===== src/rtl/cu_dcdr_pipe.sv =====
// RV32I (+optional RV32M) decode stage with one output register, load-use
// interlock against the staged instruction, and a saturating stall counter.
module cu_dcdr_pipe #(
  parameter int XLEN    = 32,
  parameter int EN_MEXT = 0,
  parameter int CNT_W   = 16
) (
  input  logic             CLK,
  input  logic             RST,
  input  logic             in_valid,
  output logic             in_ready,
  input  logic [31:0]      ir,
  input  logic [XLEN-1:0]  pc_in,
  input  logic             flush,
  output logic             out_valid,
  input  logic             out_ready,
  output logic [3:0]       alu_fun,
  output logic             alu_srcA,
  output logic [1:0]       alu_srcB,
  output logic [1:0]       rf_wr_sel,
  output logic             rf_we,
  output logic             mem_we,
  output logic             mem_rd,
  output logic             is_branch,
  output logic             is_jal,
  output logic             is_jalr,
  output logic [2:0]       br_fun,
  output logic             mext,
  output logic [2:0]       mext_fun,
  output logic [4:0]       rs1,
  output logic [4:0]       rs2,
  output logic [4:0]       rd,
  output logic [XLEN-1:0]  imm,
  output logic [XLEN-1:0]  pc_out,
  output logic             illegal,
  output logic [CNT_W-1:0] stall_cnt
);

  localparam logic [6:0] OP_R      = 7'b0110011;
  localparam logic [6:0] OP_IMM    = 7'b0010011;
  localparam logic [6:0] OP_LOAD   = 7'b0000011;
  localparam logic [6:0] OP_STORE  = 7'b0100011;
  localparam logic [6:0] OP_BRANCH = 7'b1100011;
  localparam logic [6:0] OP_LUI    = 7'b0110111;
  localparam logic [6:0] OP_AUIPC  = 7'b0010111;
  localparam logic [6:0] OP_JAL    = 7'b1101111;
  localparam logic [6:0] OP_JALR   = 7'b1100111;

  logic [6:0] opc, f7;
  logic [2:0] f3;
  assign opc = ir[6:0];
  assign f3  = ir[14:12];
  assign f7  = ir[31:25];

  logic [3:0]      d_alu;
  logic            d_srca;
  logic [1:0]      d_srcb, d_wsel;
  logic            d_we, d_mwe, d_mrd, d_br, d_jal, d_jalr, d_mx, d_ill;
  logic [2:0]      d_bf, d_mf;
  logic [31:0]     imm32;
  logic [XLEN-1:0] d_imm;

  // Control fields are only set on the legal path, so an illegal decode
  // leaves every write/enable at zero.
  always_comb begin
    d_alu  = 4'd0;
    d_srca = 1'b0;
    d_srcb = 2'd0;
    d_wsel = 2'd0;
    d_we   = 1'b0;
    d_mwe  = 1'b0;
    d_mrd  = 1'b0;
    d_br   = 1'b0;
    d_jal  = 1'b0;
    d_jalr = 1'b0;
    d_mx   = 1'b0;
    d_ill  = 1'b0;
    d_bf   = 3'd0;
    d_mf   = 3'd0;
    imm32  = 32'd0;
    case (opc)
      OP_R: begin
        if (f7 == 7'h00 || f7 == 7'h20) begin
          d_alu  = {f7[5], f3};
          d_wsel = 2'd3;
          d_we   = 1'b1;
        end else if (f7 == 7'h01 && EN_MEXT != 0) begin
          d_mx   = 1'b1;
          d_mf   = f3;
          d_wsel = 2'd3;
          d_we   = 1'b1;
        end else begin
          d_ill  = 1'b1;
        end
      end
      OP_IMM: begin
        imm32 = {{20{ir[31]}}, ir[31:20]};
        if ((f3 == 3'b001 || f3 == 3'b101) && !(f7 == 7'h00 || f7 == 7'h20)) begin
          d_ill = 1'b1;
        end else begin
          d_alu  = (f3 == 3'b101) ? {f7[5], f3} : {1'b0, f3};
          d_srcb = 2'd1;
          d_wsel = 2'd3;
          d_we   = 1'b1;
        end
      end
      OP_LOAD: begin
        imm32  = {{20{ir[31]}}, ir[31:20]};
        d_srcb = 2'd1;
        d_wsel = 2'd2;
        d_we   = 1'b1;
        d_mrd  = 1'b1;
      end
      OP_STORE: begin
        imm32  = {{20{ir[31]}}, ir[31:25], ir[11:7]};
        d_srcb = 2'd2;
        d_mwe  = 1'b1;
      end
      OP_BRANCH: begin
        imm32 = {{19{ir[31]}}, ir[31], ir[7], ir[30:25], ir[11:8], 1'b0};
        if (f3 == 3'b010 || f3 == 3'b011) begin
          d_ill = 1'b1;
        end else begin
          d_br = 1'b1;
          d_bf = f3;
        end
      end
      OP_LUI: begin
        imm32  = {ir[31:12], 12'd0};
        d_alu  = 4'b1001;
        d_srca = 1'b1;
        d_wsel = 2'd3;
        d_we   = 1'b1;
      end
      OP_AUIPC: begin
        imm32  = {ir[31:12], 12'd0};
        d_srca = 1'b1;
        d_srcb = 2'd3;
        d_wsel = 2'd3;
        d_we   = 1'b1;
      end
      OP_JAL: begin
        imm32 = {{11{ir[31]}}, ir[31], ir[19:12], ir[20], ir[30:21], 1'b0};
        d_jal = 1'b1;
        d_we  = 1'b1;
      end
      OP_JALR: begin
        imm32  = {{20{ir[31]}}, ir[31:20]};
        d_jalr = 1'b1;
        d_we   = 1'b1;
      end
      default: d_ill = 1'b1;
    endcase
    if (ir[11:7] == 5'd0) d_we = 1'b0;
  end

  generate
    if (XLEN > 32) begin : g_sext
      assign d_imm = {{(XLEN-32){imm32[31]}}, imm32};
    end else begin : g_nosext
      assign d_imm = imm32;
    end
  endgenerate

  // Handshake: an instruction moves in on a cycle with in_valid & in_ready;
  // the staged word leaves on out_valid & out_ready. in_ready is purely
  // combinational and drops on reset, flush, a blocked output or load-use.
  logic uses_rs1, uses_rs2, hz, adv, take;
  assign uses_rs1 = !(opc == OP_LUI || opc == OP_AUIPC || opc == OP_JAL);
  assign uses_rs2 = (opc == OP_R) || (opc == OP_STORE) || (opc == OP_BRANCH);
  assign hz = out_valid && mem_rd && (rd != 5'd0) &&
              ((uses_rs1 && ir[19:15] == rd) || (uses_rs2 && ir[24:20] == rd));
  assign adv      = out_ready | ~out_valid;
  assign in_ready = adv & ~hz & ~flush & ~RST;
  assign take     = in_valid & in_ready;

  always_ff @(posedge CLK) begin
    if (RST) begin
      out_valid <= 1'b0;
      alu_fun   <= 4'd0;
      alu_srcA  <= 1'b0;
      alu_srcB  <= 2'd0;
      rf_wr_sel <= 2'd0;
      rf_we     <= 1'b0;
      mem_we    <= 1'b0;
      mem_rd    <= 1'b0;
      is_branch <= 1'b0;
      is_jal    <= 1'b0;
      is_jalr   <= 1'b0;
      br_fun    <= 3'd0;
      mext      <= 1'b0;
      mext_fun  <= 3'd0;
      rs1       <= 5'd0;
      rs2       <= 5'd0;
      rd        <= 5'd0;
      imm       <= '0;
      pc_out    <= '0;
      illegal   <= 1'b0;
    end else if (flush || (adv && !take)) begin
      out_valid <= 1'b0;
      rf_we     <= 1'b0;
      mem_we    <= 1'b0;
      mem_rd    <= 1'b0;
      is_branch <= 1'b0;
      is_jal    <= 1'b0;
      is_jalr   <= 1'b0;
      mext      <= 1'b0;
      illegal   <= 1'b0;
    end else if (take) begin
      out_valid <= 1'b1;
      alu_fun   <= d_alu;
      alu_srcA  <= d_srca;
      alu_srcB  <= d_srcb;
      rf_wr_sel <= d_wsel;
      rf_we     <= d_we;
      mem_we    <= d_mwe;
      mem_rd    <= d_mrd;
      is_branch <= d_br;
      is_jal    <= d_jal;
      is_jalr   <= d_jalr;
      br_fun    <= d_bf;
      mext      <= d_mx;
      mext_fun  <= d_mf;
      rs1       <= ir[19:15];
      rs2       <= ir[24:20];
      rd        <= ir[11:7];
      imm       <= d_imm;
      pc_out    <= pc_in;
      illegal   <= d_ill;
    end
  end

  always_ff @(posedge CLK) begin
    if (RST) begin
      stall_cnt <= '0;
    end else if (in_valid && hz && adv && stall_cnt != '1) begin
      stall_cnt <= stall_cnt + CNT_W'(1);
    end
  end

endmodule


===== config.mk =====
export PLATFORM = asap7
export DESIGN_NAME = cu_dcdr_pipe
export DESIGN_NICKNAME = d
export VERILOG_FILES = /design/src/rtl/cu_dcdr_pipe.sv
export SDC_FILE = /design/constraint.sdc
export NUM_CORES = 1
export LEC_CHECK = 0
export BUFFER_PORTS_ARGS = -buffer_cell BUFx2_ASAP7_75t_R
export CORE_MARGIN = 1
export CORE_UTILIZATION = 57
export CORNER = BC
export DETAILED_ROUTE_END_ITERATION = 12
export GPL_TIMING_DRIVEN = 0
export HOLD_SLACK_MARGIN = 3.0
export PLACE_DENSITY = 0.95
export SETUP_SLACK_MARGIN = 5.0
export SYNTH_ARGS = -nofsm -noshare
export SYNTH_HDL_FRONTEND = slang
export SYNTH_SLANG_ARGS = --single-unit

===== constraint.sdc =====
# times in ps, capacitances in fF
create_clock -name CLK -period 420 [get_ports CLK]
set_input_delay 84 -clock CLK [delete_from_list [all_inputs] [get_ports CLK]]
set_output_delay 84 -clock CLK [all_outputs]
set_load 1 [all_outputs]

Yosys cells after proc, flatten, opt, wreduce, memory -nomap -nowiden
Cells that the tools add are included.
W data, S select, Z words.
- register bits after elaboration: 115
- word-level logic and storage cells: 105
- input port bits: 69
- output and inout bits: 120
- add/sub/neg operators: 1
- mux-type cells: 27
- bitwise logic cells: 10
- reduce and logical (&&, ||, !) cells: 31
- eq/ne operators: 17
- operators with widths (cell ; number):
    $pmux W32 S5 ; 1
    $eq A7 B6 Y1 const B ; 4
    $eq A7 B7 Y1 const B ; 3
    $add A16 B1 Y16 const B ; 1
    $ne A16 B16 Y1 const B ; 1
    $pmux W2 S4 ; 2
    $eq A7 B5 Y1 const B ; 2
    $mux W1 ; 14
    $mux W4 ; 3
    $pmux W4 S3 ; 1
    $eq A5 B5 Y1 ; 2
    $logic_and A1 B1 Y1 ; 10
    $logic_or A1 B1 Y1 ; 9
    $eq A7 B2 Y1 const B ; 1
    $logic_not A7 Y1 ; 1
    $eq A3 B2 Y1 const B ; 2
    $mux W3 ; 2
    $reduce_or A6 Y1 ; 1
    $logic_not A5 Y1 ; 1
    $not A1 Y1 ; 5
    $reduce_bool A5 Y1 ; 1
    $reduce_or A5 Y1 ; 1
    $and A1 B1 Y1 ; 4
    $mux W2 ; 2
    other kinds (9) ; 12

Depth between registers and ports, before layout
- word-level depth: 17
- mapped depth: 9
- depth with buffers taken out: 6

Worst setup path before layout
Ideal clock, no wire load.
- path kind: input port to output port
- start point: in ir[2]
- end point: out in_ready
- path buffers: 1
- setup slack: 112.0 ps
- data required time: 336.0 ps
- data arrival time: 224.0 ps
- stages: 7
- cells stage by stage: AND3x4 > AND4x1 > BUFx3 > OR4x1 > OAI21x1 > OR4x1 > INVx1
- cells in the longest elaborated chain, start to end: 11
- elaborated cells on any way between the ends: 19
- classes of those cells: eq/ne: 6; bitwise: 4; reduce/logical: 9
- RTL lines (what ; line ; source):
    from (decl) ; 12 ; input logic [31:0] ir,
    $eq A7 B6 Y1 or $eq A7 B5 Y1 (tied branches) ; 169 ; assign uses_rs1 = !(opc == OP_LUI || opc == OP_AUIPC || opc == OP_JAL);
    $logic_or A1 B1 Y1 (2 in series) ; 169 ;
    $logic_not A1 Y1 ; 169 ;
    $logic_and A1 B1 Y1 ; 172 ; ((uses_rs1 && ir[19:15] == rd) || (uses_rs2 && ir[24:20] == rd));
    $logic_or A1 B1 Y1 (*) ; 172 ;
    $logic_and A1 B1 Y1 (*) ; 171 ; assign hz = out_valid && mem_rd && (rd != 5'd0) &&
    $not A1 Y1 (*) ; 174 ; assign in_ready = adv & ~hz & ~flush & ~RST;
    $and A1 B1 Y1 (*) (3 in series) ; 174 ;
    to (decl) ; 11 ; output logic in_ready,
Every way passes the cells marked *; elsewhere a longest branch is shown, timed or not.

Worst setup path in the final report
- start point: in ir[6]
- end point: out in_ready
The elaborated chain is that of the path after synthesis.

==> run_results.csv <==
group,metric,value,unit
power_and_ir_drop,p_per_area,10400,mW/mm^2
drt,vias,7091,
critical_path,r2r_slack,153,ps
sta,finalCriticalPeriod,364,ps
drt,wl_m2,685,um
sta,clock.fmax,2750,MHz
critical_path,cp_slowest_cell,"OR4x1",
die,core,142,sq um
clock_tree,cts_sinks,115,
final_layout,diodes,0,
sta,slew_headroom,0.743,
final_layout,areaGrowthSynthToFinish,26.2,%
sta,skew,3.77,ps
synth,avgSynthCellArea,0.126,sq um
synth,syn_inst,650,
synth,synth_area_leaders,"DFFHQNx1 41%, OA211x2 12%, AO21x1 7.5%",
synth,synthMostInstantiatedCell,"INVx1",
critical_path,cp_top_family,"buffers and inverters",
synth,synth.cell_area,81.6,sq um
clock_tree,cts_buffers,17,
critical_path,r2r_cells,7,
synth,synth_compound_area_frac,0.303,
drt,drtAntennaViolNets,0,
die,rows,44,
die,die_w,14.0,um
critical_path,path_cells,"BUFx2 > INVx1 > AND4x1 > BUFx3 > OR4x1 > OAI21x1 > OR4x1 > INVx1 > BUFx2",
clock_tree,cts_tree,"done",
place,gp_congestion,0.588,
synth,ys_seq_elements,115,
critical_path,cp_max_fo,10,
clock_tree,cts_hold_buffers,0,
die,die_y,14.0,um
drt,wl_per_cell,2.17,um
critical_path,critPathMaxStageDelay,32,ps
clock_tree,cts_htree_levels,4,
critical_path,path_class,"in2out",
synth,ys_warn_count,1,
synth,yosysTopAreaCellShare,0.411,
synth,synthFlopType,"DFFHQNx1",
critical_path,arrival,280,ps
place,placed_cell_area,97.7,sq um
clock_tree,cts_setup_buffers,0,
synth,synthTopCellsByCount,"135 x INVx1, 115 x DFFHQNx1, 84 x OA211x2",
grt,grt_overflow_total,0,
final_layout,final_util,0.727,
hold_path,min_path_type,"reg2reg",
hold_path,whs_path_depth,1,
drt,drt_iter0_drc,174,
critical_path,start_kind,"input pin",
synth,synth_xor_area_frac,0.0225,
synth,async_flop_share,0,
drt,totalWireLength,2070,um
clock_tree,clock_latency,61,ps
power_and_ir_drop,leakagePower,0.0663,uW
drt,wl_m4,293,um
synth,synthDistinctLibCells,35,
critical_path,crit_cells,9,
clock_tree,max-clock-path-buffers,2,
flow_run,drv_cap,0,
critical_path,crit_required,336,ps
critical_path,r2r-end,"stall_cnt[5]$_SDFFE_PP0P_",
sta,whs,40.8,ps
final_layout,finalInstanceArea,103,sq um
critical_path,r2r-start,"rd[3]$_SDFFE_PP0P_",
sta,tightest_slew,82.2,ps
sta,finalMaxSlewViolations,0,
synth,yosysSeqAreaShare,0.411,
outcome,status,"completed",
drt,first_pass_iters,4,
sta,setup_violations,0,
place,port_buffers,183,
clock_tree,clkTransAtPathRegs,10,ps
die,ios,189,
critical_path,cp-endpoint,"in_ready",
sta,min_period_over_period,0.866,
die,die_area,195,sq um
drt,drc,0,
critical_path,cp-startpoint,"ir[6]",
grt,grt_pass1_vias,6540,
place,dp_hpwl,1580,um
critical_path,worstSetupEndpointType,"primary output",
final_layout,final_layout_size_suffix_gt1_frac,0.449,
die,initial_utilization,0.576,
grt,grt_pass1_wl,3190,um
sta,setup_tns,0,ps
drt,viasPerCell,7.42,
power_and_ir_drop,irDropWorstVdd,3.25,mV
synth,synth_comb_area_leader,"compound AO/OA/AOI/OAI gates",
sta,hold_violations,0,
synth,synthSimpleGateAreaFrac,0.146,
sta,grt_setup_unrepaired,"false",
clock_tree,cts_resized,0,
grt,grt_max_degree,17,
final_layout,nets,924,
grt,track_usage,0.129,
clock_tree,root_buffer,"BUFx4",
critical_path,crit_buf_inv,5,
drt,m3_length,972,um
synth,yosys.area.top_type,"DFFHQNx1",
synth,yosys.area_share.adder,0,
==> through the flow <==
step	setup slack [ps]	power (uW)	instances
finish	56.4	1070	956
global route	50.0	1100	956
CTS	60.0	1080	956
detailed placement	60.2	579	924
global placement	61.1	578	924
floorplan	112	532	653
==> logic make-up after synthesis <==
family          Yosys count
compound gates          217
xor+xnor                 11
buf+inv                 183
flops                   115
other cells               1
simple gates            123
==> worst reg2reg max path: cells and delay by family, from the launching register on <==
| kind | cells | stage delay [ps] |
|---|---|---|
| and+or+nand+nor | 4 | 121 |
| DFF | 1 | 51 |
| AOI/OAI and AO/OA | 2 | 58 |
| buffers and inverters | 1 | 28 |
==> cells in the final DEF, fill, tap and decap left out, types with 6 or more instances in the layout <==
| master | synthesis | layout |
|---|---|---|
| AND2x2 | 14 | 14 |
| AND3x1 | 20 | 20 |
| AND4x1 | 10 | 10 |
| AO21x1 | 70 | 70 |
| AO221x1 | 16 | 16 |
| AO32x1 | 11 | 11 |
| AOI211x1 | 15 | 15 |
| BUFx10 | 0 | 16 |
| BUFx2 | 41 | 225 |
| BUFx3 | 6 | 6 |
| DFFHQNx1 | 115 | 115 |
| INVx1 | 135 | 135 |
| NAND2x1 | 18 | 18 |
| NOR2x1 | 19 | 19 |
| OA211x2 | 84 | 84 |
| OA21x2 | 10 | 10 |
| OR3x1 | 6 | 6 |
| OR4x1 | 8 | 8 |
| OR5x1 | 9 | 9 |
| XNOR2x2 | 6 | 6 |
==> how the worst min path moves through the flow <==
stage                            startpoint                 endpoint  slack, ps
global route                      pc_in[10]  pc_out[10]$_SDFFE_PP0P_         39
finish                 imm[12]$_SDFFE_PP0P_     imm[12]$_SDFFE_PP0P_         41
CTS                    imm[19]$_SDFFE_PP0P_     imm[19]$_SDFFE_PP0P_         41
detailed placement  alu_fun[0]$_SDFFE_PP0P_  alu_fun[0]$_SDFFE_PP0P_         40
floorplan           alu_fun[0]$_SDFFE_PP0P_  alu_fun[0]$_SDFFE_PP0P_         39
global placement    alu_fun[0]$_SDFFE_PP0P_  alu_fun[0]$_SDFFE_PP0P_         40
==> metal layers <==
metal | vias to the layer above | part of all wire | global-route usage
M6 | 0 | 0 | 0
M2 | 3622 | 0.33 | 0.276
M1 | 2665 | - | -
M5 | 0 | 0.059 | 0.0535
M7 | - | 0 | 0
M4 | 144 | 0.14 | 0.0547
M3 | 660 | 0.47 | 0.249
==> final cells by class <==
type                    count  area, sq um
tie cells                   4        0.175
well taps                  88         2.57
plain buffers              48         3.66
fillers                   698         38.7
clock inverters             5        0.394
clock buffers              27         4.96
multi-input cells         351         38.5
inverters                 135         5.90
flip-flops and latches    115         33.5
repair buffers            183         13.3
==> sequential cells by signal, indices dropped and copies added, names as in the netlist <==
name / count
is_branch: 1
rf_we: 1
mem_rd: 1
is_jalr: 1
rf_wr_sel: 2
illegal: 1
stall_cnt: 16
rd: 5
is_jal: 1
rs1: 5
rs2: 5
br_fun: 3
alu_srcB: 2
mem_we: 1
imm: 32
alu_srcA: 1
pc_out: 32
out_valid: 1
alu_fun: 4
==> report_power, final <==
group          switching [uW]  leakage, uW  internal, uW
clock                     180      0.00488           326
combinational            62.2       0.0426          66.0
sequential               6.40       0.0188           434
Power figures use the tool's default switching activity.
